$ cat src/rtl/axi_inter_rd_arb.sv
// N-master to 1-slave AXI4 read arbiter: round-robin AR grant, in-order R return routing.
// Optional AXI_RD_ARB_ORPHAN_DRAIN_EN: sink and count R beats arriving with no outstanding burst.
module axi_inter_rd_arb #(
    parameter int MST_WIDTH  = 2,
    parameter int ADDR_WIDTH = 32,
    parameter int DATA_WIDTH = 32,
    parameter int ID_WIDTH   = 4,
    parameter int OST_DEPTH  = 4
) (
    input  logic                    clk,
    input  logic                    rstn,
    input  logic [2**MST_WIDTH-1:0] m_arvalid,
    output logic [2**MST_WIDTH-1:0] m_arready,
    input  logic [ADDR_WIDTH-1:0]   m_araddr [2**MST_WIDTH],
    input  logic [ID_WIDTH-1:0]     m_arid   [2**MST_WIDTH],
    input  logic [7:0]              m_arlen  [2**MST_WIDTH],
    output logic                    s_arvalid,
    input  logic                    s_arready,
    output logic [ADDR_WIDTH-1:0]   s_araddr,
    output logic [ID_WIDTH-1:0]     s_arid,
    output logic [7:0]              s_arlen,
    input  logic                    s_rvalid,
    output logic                    s_rready,
    input  logic [DATA_WIDTH-1:0]   s_rdata,
    input  logic [ID_WIDTH-1:0]     s_rid,
    input  logic [1:0]              s_rresp,
    input  logic                    s_rlast,
    output logic [2**MST_WIDTH-1:0] m_rvalid,
    input  logic [2**MST_WIDTH-1:0] m_rready,
    output logic [DATA_WIDTH-1:0]   m_rdata,
    output logic [ID_WIDTH-1:0]     m_rid,
    output logic [1:0]              m_rresp,
    output logic                    m_rlast,
    output logic [15:0]             err_cnt
);
    localparam int N     = 2**MST_WIDTH;
    localparam int PTR_W = $clog2(OST_DEPTH);
    localparam logic [MST_WIDTH-1:0] MST_ONE  = MST_WIDTH'(1);
    localparam logic [PTR_W-1:0]     PTR_ONE  = PTR_W'(1);
    localparam logic [PTR_W:0]       CNT_ONE  = (PTR_W+1)'(1);
    localparam logic [PTR_W:0]       CNT_FULL = (PTR_W+1)'(OST_DEPTH);

    typedef enum logic {IDLE, GRANT} state_t;

    state_t                 state, state_nxt;
    logic [MST_WIDTH-1:0]   grant, grant_nxt, rr_ptr, pick, idx;
    logic                   found, push, pop, full, empty;
    logic [MST_WIDTH-1:0]   order_mem [OST_DEPTH];
    logic [PTR_W-1:0]       wr_ptr, rd_ptr;
    logic [PTR_W:0]         count;
    logic [MST_WIDTH-1:0]   head;

    assign full  = (count == CNT_FULL);
    assign empty = (count == '0);
    assign head  = order_mem[rd_ptr];

    // Circular scan starting at rr_ptr; the first requester found wins.
    always_comb begin
        pick  = rr_ptr;
        found = 1'b0;
        idx   = '0;
        for (int unsigned i = 0; i < N; i++) begin
            idx = rr_ptr + MST_WIDTH'(i);
            if (!found && m_arvalid[idx]) begin
                pick  = idx;
                found = 1'b1;
            end
        end
    end

    always_ff @(posedge clk or negedge rstn) begin
        if (!rstn) begin
            state  <= IDLE;
            grant  <= '0;
            rr_ptr <= '0;
        end else begin
            state <= state_nxt;
            grant <= grant_nxt;
            if (push)
                rr_ptr <= grant + MST_ONE;
        end
    end

    always_comb begin
        state_nxt = state;
        grant_nxt = grant;
        s_arvalid = 1'b0;
        m_arready = '0;
        push      = 1'b0;
        case (state)
            IDLE: begin
                if (found && !full) begin
                    grant_nxt = pick;
                    state_nxt = GRANT;
                end
            end
            GRANT: begin
                s_arvalid        = m_arvalid[grant];
                m_arready[grant] = s_arready;
                if (m_arvalid[grant] && s_arready) begin
                    push      = 1'b1;
                    state_nxt = IDLE;
                end
            end
            default: state_nxt = IDLE;
        endcase
    end

    assign s_araddr = m_araddr[grant];
    assign s_arid   = m_arid[grant];
    assign s_arlen  = m_arlen[grant];

    always_ff @(posedge clk) begin
        if (push)
            order_mem[wr_ptr] <= grant;
    end

    always_ff @(posedge clk or negedge rstn) begin
        if (!rstn) begin
            wr_ptr <= '0;
            rd_ptr <= '0;
            count  <= '0;
        end else begin
            if (push)
                wr_ptr <= wr_ptr + PTR_ONE;
            if (pop)
                rd_ptr <= rd_ptr + PTR_ONE;
            case ({push, pop})
                2'b10:   count <= count + CNT_ONE;
                2'b01:   count <= count - CNT_ONE;
                default: count <= count;
            endcase
        end
    end

    always_comb begin
        m_rvalid = '0;
        if (!empty) begin
            m_rvalid[head] = s_rvalid;
            s_rready       = m_rready[head];
        end else begin
`ifdef AXI_RD_ARB_ORPHAN_DRAIN_EN
            s_rready = 1'b1;
`else
            s_rready = 1'b0;
`endif
        end
    end

    assign pop     = !empty && s_rvalid && s_rready && s_rlast;
    assign m_rdata = s_rdata;
    assign m_rid   = s_rid;
    assign m_rresp = s_rresp;
    assign m_rlast = s_rlast;

`ifdef AXI_RD_ARB_ORPHAN_DRAIN_EN
    always_ff @(posedge clk or negedge rstn) begin
        if (!rstn)
            err_cnt <= '0;
        else if (empty && s_rvalid && (err_cnt != '1))
            err_cnt <= err_cnt + 16'd1;
    end
`else
    assign err_cnt = '0;
`endif

endmodule

$ cat config.mk
export PLATFORM = asap7
export DESIGN_NAME = axi_inter_rd_arb
export DESIGN_NICKNAME = d
export VERILOG_FILES = /design/src/rtl/axi_inter_rd_arb.sv
export SDC_FILE = /design/constraint.sdc
export NUM_CORES = 1
export LEC_CHECK = 0
export ABC_AREA = 1
export BUFFER_PORTS_ARGS = -buffer_cell BUFx2_ASAP7_75t_R
export CAP_MARGIN = 30
export CORE_ASPECT_RATIO = 1.5
export CORE_UTILIZATION = 42
export CORNER = BC
export CTS_CLUSTER_DIAMETER = 40
export DETAILED_ROUTE_END_ITERATION = 12
export PLACE_DENSITY = 0.86
export SETUP_SLACK_MARGIN = 30.0
export SYNTH_ARGS = -nofsm -noshare
export SYNTH_HDL_FRONTEND = slang
export SYNTH_SLANG_ARGS = --single-unit
$ cat constraint.sdc
# times in ps, capacitances in fF
create_clock -name clk -period 590 [get_ports clk]
set_clock_uncertainty 10 [all_clocks]
set_input_delay 177 -clock clk [delete_from_list [all_inputs] [get_ports clk]]
set_output_delay 177 -clock clk [all_outputs]
set_load 1 [all_outputs]
# Yosys cells after proc, flatten, opt, wreduce, memory -nomap -nowiden
# Memory sizes are Yosys's and may differ from the RTL's.
# Index checks and enable logic that the tools add are counted.
# word_totals
ramBits	8
mem_count	1
out_inout_bits	109
inputBits	227
latchBits	0
elab_cells	93
ff_bits	12
mem_bits_ro	0
# memory_table
memory	words	word_bits	read_ports	rd_ports_with_merged_regs	write_ports	line	rtl
order_mem	4	2	1	0	1	48	logic [MST_WIDTH-1:0] order_mem [OST_DEPTH];
# op_classes
div_mod_pow	0
n_eq_ne	3
shifts	0
n_reduce_logical	18
magnitude_cmp	9
n_mux	44
n_mul	0
bitwise_logic	4
addsub	8
# op_table
cell	count
32-bit binary-select mux with 2-bit select	1
32-bit two-way mux	2
1-bit two-way mux	20
2-bit by 3-bit < comparator with 1-bit output (second input constant)	6
8-bit binary-select mux with 2-bit select	1
4-bit two-way mux	4
8-bit two-way mux	2
1-bit binary-select mux with 2-bit select	6
1-bit logical AND	10
2-bit by 1-bit adder with 2-bit output (second input constant)	4
4-bit bitwise AND	2
4-bit binary-select mux with 2-bit select	1
2-bit two-way mux	3
3-bit case mux with 2 select lines	1
1-bit zero test	5
2-bit adder (second input constant)	2
1-bit demux with 2-bit select	2
2-bit by 1-bit greater-or-equal comparator with 1-bit output (second input constant)	2
3-bit by 1-bit adder with 3-bit output (second input constant)	1
3-bit == test (second input constant)	1
3-bit greater-or-equal comparator (second input constant)	1
3-bit zero test	1
2-bit NOT with 3-bit output	1
3-bit by 1-bit subtractor with 3-bit output (second input constant)	1
other kinds (6)	6

# Depth between registers and ports, before layout
# Gate-level depths: netlist of run 1.
# logic_depth
depth_word	15
depth_mapped	12
depth_no_buf	11

# Least setup slack after synthesis of run 1
# Ideal clock, no wire load.
# synth_timing
path_type	input-to-output
start	in m_arvalid[3]
end	out s_arvalid
setup_slack_ps	182.6
required_time_ps	403.0
arrival_ps	220.4
stages	3
path_cell_list	AO22x1 -> NOR2x1 -> NOR2x1
# synth_between
elab_chain_cells	3
# synth_rtl
element	line	rtl
start: declaration	12	input logic [2**MST_WIDTH-1:0] m_arvalid,
1-bit binary-select mux with 2-bit select	98	s_arvalid = m_arvalid[grant];
1-bit two-way mux (not written as such)	98	
1-bit two-way mux	90	case (state)
end: declaration	17	output logic s_arvalid,
# Every way passes these cells. The select of a mux whose other input is x is not followed.

# Final worst setup path of run 1
# layout_timing
start	reg grant[0]
end	out s_araddr[20]
# layout_between
elab_chain_cells	4
# layout_rtl
element	line	rtl
start: declaration	46	logic [MST_WIDTH-1:0] grant, grant_nxt, rr_ptr, pick, idx;
start signal: assignment	78	grant <= grant_nxt;
2-bit NOT with 3-bit output (not written as such)	109	assign s_araddr = m_araddr[grant];
32-bit binary-select mux with 2-bit select	109	
32-bit two-way mux (not written as such) (2 in series)	109	
end: declaration	19	output logic [ADDR_WIDTH-1:0] s_araddr,
# Every way passes these cells. The select of a mux whose other input is x is not followed.

==> metrics.md, run 1 <==
| Metric | Value |
|---|---|
| Leakage | `28.7 nW` |
| Synth unique cells | `32` |
| N_diodes | `0` |
| Core ar. | `99.7 um2` |
| Congestion Overflow GR | `0` |
| Chip Width | `10.2 um` |
| Worst path cell trace | `INVx1, NOR2x1, AO22x1, AO221x1, BUFx2` |
| CTS tree | `built` |
| Worst-Skew Late Latency | `between 30 and 40 ps` |
| DP Area | `58.2 um2` |
| Post-route ant nets | `0` |
| DRC errors left | `0` |
| Final Hold Viols | `0` |
| MaxCap Viol Count | `0` |
| Port bufs | `243` |
| Xor/xnor share of the synthesized area | `0.0270` |
| WS Path Type | `flop to primary output` |
| Largest family of logic cells by synthesized area | `compound AO/OA/AOI/OAI gates` |
| CP endpoint kind | `primary output` |
| Synthesized cell area | `42.7 um2` |
| Worst Setup Start Kind | `flop` |
| Final nets | `793` |
| Psw | `0.418 mW` |
| Most frequent cells in the layout | `244 x BUFx2, 46 x AO22x1, 44 x AO221x1` |
| DR vias/cell | `a little under 7` |
| Boundary pin count | `336` |
| CTS Hold Buffers Added | `0` |
| Die area | `~150 um2` |
| Fin area | `58.6 um2` |
| TNS Setup | `0 ps` |
| Fin crit period | `between 400 and 500 ps` |
| Combinational share of power | `0.799` |
| Clock Tree Buf Depth | `2` |
| CTS root buf | `BUFx4` |
| Rows | `45` |
| Placed Cells incl. Taps | `651` |
| Layout cell share with drive strength beyond 1 | `0.492` |
| Clk pwr share | `0.035` |
| PwrDens | `14,600 nW/um2` |
| WL/cell | `2.36 um` |
| Status | `finished, final reports clean` |
| Sequential-to-total area share from yosys stat | `0.161` |
| Die Y | `14.4 um` |
| CTS Sinks | `20` |
| RSZ-0062 raised after global routing | `false` |
| HP Start | `count[1]$_DFFE_PN0P_` |
| Initial Util | `0.429` |
| Final setup vio count | `0` |
| Largest net degree at the start of global routing | `48` |
| Via count | `about 4,500` |
| WP data arrival | `between 300 and 400 ps` |
| Buf/Inv on CP | `2` |
| Total internal power | `0.437 mW` |
| Final period utilization | `0.826` |
| CP max stage delay | `about 76 ps` |
| Final WL | `1.55 mm` |
| Required @ worst endpoint | `about 400 ps` |
| Primary FF master, synth | `DFFASRHQNx1` |
| Number of synthesized register bits | `20` |
| Crit-path slowest cell | `NOR2x1` |
| Least-Margin Pin Slew | `192 ps` |
| Slew HR | `0.400` |
| Max VDD drop | `around 4.3 mV` |
| Warnings, synthesis | `1` |
| R2r startpoint | `grant[0]$_DFFE_PN0P_` |
| Adder-Cell Fraction of Synth Area | `0` |
| CTS H-Tree Depth | `1` |
| Vias in the first global route | `4,332` |
| Worst Hold Class | `flop to flop` |
| Leading cell type in the layout, fill and taps excluded | `BUFx2` |
| Fmax | `2050 MHz` |
| Worst Path Max Fanout | `47` |
| Crit path max-delay family | `simple AND/OR/NAND/NOR gates` |
| Simple-Gate Fraction of Synth Area | `0.200` |
| Compound-Gate Fraction of Synth Area | `0.426` |
| Fin cells | `655` |
| Resized Gates After CTS | `0` |
| Worst setup path start | `grant[0]$_DFFE_PN0P_` |
| Synthesized area per cell | `around 0.12 um2` |
| RePlAce Congestion | `0.623` |
| DRT iter0 DRCs | `100` |
| Sw frac | `0.489` |
| Clock transition at path regs | `17 ps` |
| Seq pwr share | `0.167` |
| P&R area growth vs syn | `37.1%` |
| Detailed Routing Iterations Pass 1 | `4` |
| Slew Limit Fails | `0` |
| Post-CTS Repair Setup Buffers | `0` |
| Detailed Place HPWL | `between 1 and 1.5 mm` |
| First-pass GRT wire length | `~2.3 mm` |
| Async set or reset register ratio after synthesis | `0.600` |
| Num CTS Buffers | `3` |
| Total GRT Usage | `0.125` |
| Cells after Synth | `between 300 and 400` |
==> power by group through the flow <==
stage                     clock network, mW  logic [mW]  registers (mW)
after global routing                 0.0310       0.714           0.145
after CTS                            0.0298       0.682           0.142
after floorplan                           0       0.544           0.123
after global placement                    0       0.671           0.143
final                                0.0296       0.682           0.142
after detailed placement                  0       0.681           0.144
==> per-layer routing <==
layer  GRT usage  part of all wire  vias up  wire (um)
M6       0.00140           0.00065        0          1
M5        0.0637             0.097        8        150
M7             0                 0        -          0
M3         0.194              0.37      491        572
M1             -                 -     1654          -
M2         0.237              0.26     2146        409
M4         0.137              0.27      186        413
==> worst paths after layout <==
kind | slack, ps | depth (start not counted) | to
worst max-delay path | 103 | 5 | s_araddr[20]
worst min-delay path | 37 | 1 | count[1]$_DFFE_PN0P_
worst max register to register | 243 | 9 | count[2]$_DFFE_PN0P_
worst min register to register | 37 | 1 | count[1]$_DFFE_PN0P_
max in group asynchronous | 430 | 1 | wr_ptr[1]$_DFFE_PN0P_
min in group asynchronous | 128 | 1 | rd_ptr[0]$_DFFE_PN0P_
==> metrics by stage <==
step,power [mW],util,hold WS [ps],setup slack [ps]
2_1_floorplan,0.667,-,33.5,183
3_3_place_gp,0.814,0.583,35.1,146
3_5_place_dp,0.825,0.583,36.7,145
4_1_cts,0.855,0.587,37.1,108
5_1_grt,0.890,0.587,39.2,95.0
6_report,0.854,0.587,37.2,103
==> cell usage after synthesis (2+ instances only) <==
cell         instances  share of area
BUFx2               73           0.12
AO22x1              46           0.14
AO221x1             44           0.15
INVx1               29          0.030
NOR2x1              27          0.055
OAI21x1             23          0.063
NAND2x1             20          0.041
AO21x1              14          0.029
AND3x1              13          0.027
DFFASRHQNx1         12           0.11
AOI21x1             10          0.027
DFFHQNx1             8          0.055
NOR2x2               7          0.024
AND2x2               6          0.012
NAND3x1              6          0.023
OA21x2               4         0.0096
XOR2x2               4          0.015
BUFx6f               3          0.010
NOR3x1               3          0.011
AOI22x1              2         0.0068
INVx4                2         0.0041
OR2x2                2         0.0041
XOR2x1               2         0.0082
==> flip-flops by register name (all words and copies together), names as in the netlist <==
signal     flops
order_mem      8
count          3
grant          2
rd_ptr         2
rr_ptr         2
wr_ptr         2
state          1
==> cells by family after synthesis <==
| family | count (synthesis) |
|---|---|
| and+or+nand+nor | 85 |
| buffers and inverters | 112 |
| DFF | 20 |
| AOI/OAI and AO/OA | 143 |
| xor gates and xnor gates | 7 |
| other | 2 |
==> area by class of cell <==
type / instances / area, um2
clock buffers: 4 / 0.379
fillers: 560 / 41.2
inverters: 34 / 1.72
multi-input cells: 235 / 27.9
flip-flops and latches: 20 / 6.88
well taps: 90 / 2.62
tie cells: 28 / 1.22
repair buffers: 244 / 17.8
Note: power is estimated with default switching activity, not from simulation.
==> run 2: changes to the inputs <==
- ABC_AREA: 1 -> 0
- CORE_UTILIZATION: 42 -> 41
- PLACE_DENSITY: 0.86 -> 0.8
- clock period: 590 -> 455 ps (I/O delays scaled with it)
==> run 2 against run 1 <==
  * Critical path depth grew 2
  * Via count is 10% higher
  * Final area up 11%
  * Die area increased by 15%
  * Worst setup slack got worse by 54 ps
  * Area after synthesis increased by 15%
  * Cell count grew 20%
  * Sequential share of layout area decreased by 1.2 points
  * Clock power increased by 31%
  * First-iteration DRC count increased by 13%
  * Power rose by 42%
  * Wire length is essentially flat
  * Critical endpoint is now s_araddr[15]
==> metrics.md, run 2 <==
| Metric | Value |
|---|---|
| Max VDD drop | `5.06 mV` |
| Worst setup path start | `grant[0]$_DFFE_PN0P_` |
| PwrDens | `approximately 19,000 nW/um2` |
| Sequential-to-total area share from yosys stat | `0.140` |
| Largest regs | `order_mem (8), count (3)` |
| DR vias/cell | `approximately 6.3` |
| TNS Setup | `0 ps` |
| RSZ-0062 raised after global routing | `false` |
| Vias in the first global route | `between 4,000 and 5,000` |
| Resized Gates After CTS | `0` |
| WS Path Type | `flop to primary output` |
| CP endpoint kind | `primary output` |
| Worst Hold Class | `flop to flop` |
| DRT iter0 DRCs | `113` |
| Crit path max-delay family | `buffers and inverters` |
| WL/cell | `~2.0 um` |
| Synth area leaders | `AO21x1 17%, AND2x2 17%, BUFx2 13%` |
| Worst-Skew Late Latency | `slightly below 40 ps` |
| Sw frac | `0.391` |
| Seq pwr share | `0.136` |
| N_diodes | `0` |
| Clock Tree Buf Depth | `2` |
| Warnings, synthesis | `1` |
| DP Area | `64.8 um2` |
| Synthesized area per cell | `0.0987 um2` |
| Fin crit period | `406 ps` |
| DRC errors left | `0` |
| Final setup vio count | `0` |
| Chip Width | `around 11 um` |
| Async set or reset register ratio after synthesis | `0.600` |
| Detailed Routing Iterations Pass 1 | `3` |
| CTS H-Tree Depth | `1` |
| Slew HR | `0.652` |
| CTS Hold Buffers Added | `0` |
| Total GRT Usage | `0.107` |
| Clock transition at path regs | `approximately 16 ps` |
| Total internal power | `0.741 mW` |
| Final nets | `914` |
| Die area | `169 um2` |
| Final Hold Viols | `0` |
| Status | `finished, final reports clean` |
| Psw | `0.475 mW` |
| Rows | `49` |
| Worst path cell trace | `BUFx3, BUFx16f, AND2x2, AO21x1, OR2x2, OA21x2, BUFx2` |
| Final WL | `around 1.5 mm` |
| Core ar. | `approximately 120 um2` |
| Leakage | `between 40 and 50 nW` |
| CP max stage delay | `46 ps` |
| Synth unique cells | `28` |
| Number of synthesized register bits | `20` |
| Largest net degree at the start of global routing | `roughly 60` |
| Fin area | `65.2 um2` |
| Boundary pin count | `around 340` |
| Initial Util | `0.417` |
| Num CTS Buffers | `3` |
| Biggest register | `order_mem` |
| Leading cell type in the layout, fill and taps excluded | `BUFx2` |
| CTS tree | `built` |
| Most frequent cells in the layout | `244 x BUFx2, 95 x AO21x1, 93 x AND2x2` |
| Via count | `~5,000` |
| Detailed Place HPWL | `1.30 mm` |
| Final period utilization | `0.892` |
| MaxCap Viol Count | `0` |
| Most common cell in the synthesized netlist | `AO21x1` |
| HP Start | `order_mem[0][0]$_DFFE_PP_` |
| Crit-path slowest cell | `DFFASRHQNx1` |
| R2r startpoint | `grant[1]$_DFFE_PN0P_` |
| Fmax | `around 2500 MHz` |
| Synth area leader | `AO21x1` |
| # fillers | `684` |
| Die Y | `15.4 um` |
| RePlAce Congestion | `0.552` |
| CTS root buf | `BUFx4` |
| Primary FF master, synth | `DFFASRHQNx1` |
| Synthesized cell area | `49.1 um2` |
| WP data arrival | `259 ps` |
| Max reg flops | `8` |
| CTS Sinks | `20` |
| Least-Margin Pin Slew | `111 ps` |
| Post-route ant nets | `0` |
| Most common library cells after synthesis | `95 x AO21x1, 93 x AND2x2, 87 x BUFx2, 57 x OA21x2, 46 x OR2x2` |
| Layout cell share with drive strength beyond 1 | `0.684` |
| Slew Limit Fails | `0` |
| First-pass GRT wire length | `2.36 mm` |
| Combinational share of power | `0.833` |
| Worst Path Max Fanout | `50` |
| Port bufs | `approximately 240` |
| Buf/Inv on CP | `3` |
| Congestion Overflow GR | `0` |
| Clk pwr share | `0.032` |
| Cells after Synth | `about 500` |
| Required @ worst endpoint | `309 ps` |
| Synth top area share | `0.169` |
| Worst Setup Start Kind | `flop` |
| P&R area growth vs syn | `32.7%` |
| Post-CTS Repair Setup Buffers | `0` |
run 2: cell count changes in the layout (fill, tap and decap cells not counted), sizes merged, moves of 7 or more:
cell	before	now
INV	34	22
OR2	2	46
OA21	4	57
AO21	14	95
NOR2	34	7
XNOR2	1	8
AO22	46	2
OA211	0	8
AO221	44	0
AND2	6	94
OAI21	23	2
run 2: per-stage QoR:
| step | hold WS (ps) | utilization | total power [mW] | cells | worst slack [ps] |
|---|---|---|---|---|---|
| 2_1_floorplan | 26.6 | - | 0.989 | 524 | 108 |
| 3_3_place_gp | 27.6 | 0.547 | 1.17 | 779 | 70.4 |
| 3_5_place_dp | 28.4 | 0.550 | 1.18 | 780 | 70.9 |
| 4_1_cts | 28.8 | 0.553 | 1.22 | 784 | 54.3 |
| 5_1_grt | 30.4 | 0.553 | 1.26 | 784 | 40.5 |
| 6_report | 28.8 | 0.553 | 1.22 | 784 | 49.0 |
run 2: area by class of cell:
| class | count | area [um2] | share of cell area |
|---|---|---|---|
| Clock buffer | 4 | 0.379 | 0.00581 |
| Timing Repair Buffer | 248 | 18.4 | 0.283 |
| Sequential cell | 20 | 6.88 | 0.106 |
| Inverter | 22 | 0.977 | 0.0150 |
| Tap cell | 98 | 2.86 | 0.0438 |
| Multi-Input combinational cell | 364 | 34.4 | 0.528 |
| Tie cell | 28 | 1.22 | 0.0188 |
run 2: path summary, 6_finish.rpt:
check                                                  to  slack (ps)  cells past startpoint
worst max-delay path                         s_araddr[15]          49                      7
worst max register to register       count[1]$_DFFE_PN0P_         182                      7
worst min-delay path            order_mem[0][0]$_DFFE_PP_          29                      1
min in group asynchronous           rd_ptr[1]$_DFFE_PN0P_          89                      1
max in group asynchronous            count[2]$_DFFE_PN0P_         337                      1
worst min register to register  order_mem[0][0]$_DFFE_PP_          29                      1
run 2: power groups by stage:
stage	clock, mW	combinational (mW)	sequential [mW]
after floorplan	0	0.839	0.150
after global placement	0	1.00	0.166
after detailed placement	0	1.01	0.167
after CTS	0.0383	1.02	0.165
after global routing	0.0407	1.06	0.167
final	0.0387	1.01	0.165
run 2: per-layer routing:
layer | track usage | vias up | share of wire | routed length, um
M6 | 0.00381 | 0 | 0.0026 | 4
M4 | 0.0412 | 188 | 0.13 | 207
M1 | - | 1938 | - | -
M7 | 0 | - | 0 | 0
M3 | 0.208 | 396 | 0.45 | 692
M5 | 0.0699 | 20 | 0.12 | 179
M2 | 0.202 | 2403 | 0.30 | 463
run 2: cell families (layout without fill, tap and decap cells):
group | after synthesis | count (layout) | share of synthesized area
flip-flops | 20 | 20 | 0.140
AO/OA/AOI/OAI | 173 | 173 | 0.344
XOR/XNOR | 9 | 9 | 0.0297
AND/OR/NAND/NOR | 182 | 182 | 0.327
buffers and inverters | 112 | 274 | 0.158
other | 2 | 28 | 0.00178
==> run 3: changes to the inputs <==
- CELL_PAD_IN_SITES_DETAIL_PLACEMENT: default -> 1
- CELL_PAD_IN_SITES_GLOBAL_PLACEMENT: default -> 2
- CORE_UTILIZATION: 41 -> 20
- GPL_ROUTABILITY_DRIVEN: default -> 0
- PLACE_DENSITY: 0.8 -> 0.79
==> run 3 against run 2 <==
  * Cell count increased by 6.0%
  * Via count fell by 2.9%
  * Largest power group unchanged
  * Combinational power about the same
==> metrics.md, run 3 (same netlist as run 2, synthesis figures left out) <==
| Metric | Value |
|---|---|
| CTS Hold Buffers Added | `0` |
| R2r startpoint | `grant[1]$_DFFE_PN0P_` |
| CTS H-Tree Depth | `1` |
| Clock transition at path regs | `18 ps` |
| Hold WS | `28.5 ps` |
| Final setup vio count | `0` |
| Post-route ant nets | `0` |
| Fin crit period | `393 ps` |
| PwrDens | `18,600 nW/um2` |
| Biggest register | `order_mem` |
| Num CTS Buffers | `3` |
| Boundary pin count | `336` |
| Slew HR | `0.515` |
| CP max stage delay | `50 ps` |
| Slew Limit Fails | `0` |
| Worst Path Max Fanout | `50` |
| Leading cell type in the layout, fill and taps excluded | `BUFx2` |
| Initial Util | `0.204` |
| Final core occ | `0.278` |
| Rows | `70` |
| Port bufs | `243` |
| Vias in the first global route | `4,908` |
| Worst-Skew Late Latency | `40 ps` |
| CTS root buf | `BUFx4` |
| Worst path cell trace | `INVx2, BUFx6f, AO21x1, OR2x2, OA21x2, BUFx2` |
| Chip Width | `14.8 um` |
| Final nets | `919` |
| Final WL | `1.74 mm` |
| Layout cell share with drive strength beyond 1 | `0.686` |
| Final period utilization | `0.864` |
| DRC errors left | `0` |
| Hold path depth | `1` |
| Fmax | `approximately 2500 MHz` |
| Clock Tree Buf Depth | `2` |
| Die area | `314 um2` |
| WP data arrival | `247 ps` |
| WL/cell | `2.09 um` |
| TNS Setup | `0 ps` |
| Total GRT Usage | `0.0657` |
| CTS tree | `built` |
| Fin area | `66.8 um2` |
| P&R area growth vs syn | `36.0%` |
| DP Area | `66.1 um2` |
| CP endpoint kind | `primary output` |
| WS Path Type | `flop to primary output` |
| Detailed Place HPWL | `1.46 mm` |
| Largest net degree at the start of global routing | `51` |
| Detailed Routing Iterations Pass 1 | `4` |
| Resized Gates After CTS | `0` |
| Core ar. | `241 um2` |
| Crit-path slowest cell | `DFFASRHQNx1` |
| Final Hold Viols | `0` |
| Worst Hold Class | `flop to flop` |
| Status | `finished, final reports clean` |
| Total power | `between 1 and 1.5 mW` |
| Leakage | `42.2 nW` |
| Via count | `4,802` |
| Required @ worst endpoint | `around 310 ps` |
| Largest regs | `order_mem (8), count (3)` |
| Flop-to-flop setup slack | `178 ps` |
| Die Y | `21.2 um` |
| Worst reg2reg endpoint | `count[1]$_DFFE_PN0P_` |
| HP Start | `order_mem[0][0]$_DFFE_PP_` |
| Max VDD drop | `~3.5 mV` |
| Worst Setup Start Kind | `flop` |
| # fillers | `about 1,500` |
| Most frequent cells in the layout | `243 x BUFx2, 95 x AO21x1, 93 x AND2x2` |
| DR vias/cell | `5.78` |
| First-pass GRT wire length | `2.58 mm` |
| WHS Endpoint | `order_mem[0][0]$_DFFE_PP_` |
| Congestion Overflow GR | `0` |
| Max reg flops | `8` |
| RSZ-0062 raised after global routing | `false` |
| R2R depth | `7` |
| MaxCap Viol Count | `0` |
| CTS Sinks | `20` |
| DRT iter0 DRCs | `79` |
| Least-Margin Pin Slew | `between 150 and 200 ps` |
| N_diodes | `0` |
==> run 3: layout make-up <==
class / count / area, um2 / share of cell area
Clock buffer: 4 / 0.481 / 0.00720
Inverter: 22 / 0.977 / 0.0146
Multi-Input combinational cell: 364 / 34.4 / 0.515
Sequential cell: 20 / 6.88 / 0.103
Tap cell: 140 / 4.08 / 0.0611
Tie cell: 28 / 1.22 / 0.0183
Timing Repair Buffer: 253 / 18.8 / 0.281
==> run 3: worst max-delay path by stage <==
stage / from / end / slack [ps]
after floorplan: m_arvalid[3] / s_arvalid / 108
final: grant[0]$_DFFE_PN0P_ / s_araddr[25] / 62
after global routing: grant[0]$_DFFE_PN0P_ / s_araddr[25] / 50
after global placement: m_arvalid[3] / s_arvalid / 71
after CTS: grant[1]$_DFFE_PN0P_ / s_arvalid / 56
after detailed placement: m_arvalid[3] / s_arvalid / 70
==> run 3: power by group <==
part,total [mW],switching (mW),internal (mW)
Clock,0.0476,0.0219,0.0257
Combinational,1.03,0.426,0.608
Sequential,0.160,0.0368,0.123
==> run 3: metal layers <==
metal  wire [um]  up-vias  part of all wire  global-route usage
M7             0        -                 0                   0
M6             0        0                 0                   0
M5           217        4              0.12              0.0500
M4           216      221              0.12              0.0380
M3           738      317              0.42               0.122
M2           567     2311              0.33               0.116
M1             -     1949                 -                   -
==> run 3: worst max-delay path: cells and delay by family (launching register included) <==
family / cells / cell delay, ps
buffers and inverters: 3 / 63
AO/OA/AOI/OAI: 2 / 44
flip-flops: 1 / 50
AND/OR/NAND/NOR: 1 / 16
==> run 3: stage by stage <==
step                setup slack [ps]  cells
floorplan                        108    524
global placement                70.9    825
global route                    50.2    831
detailed placement              69.7    825
CTS                             56.5    831
finish                          61.8    831
==> run 3: repair_timing <==
action                                  in CTS  in global routing
setup buffers                                2                  0
endpoints found under the setup margin       1                  0
hold endpoints to repair                     0                  0
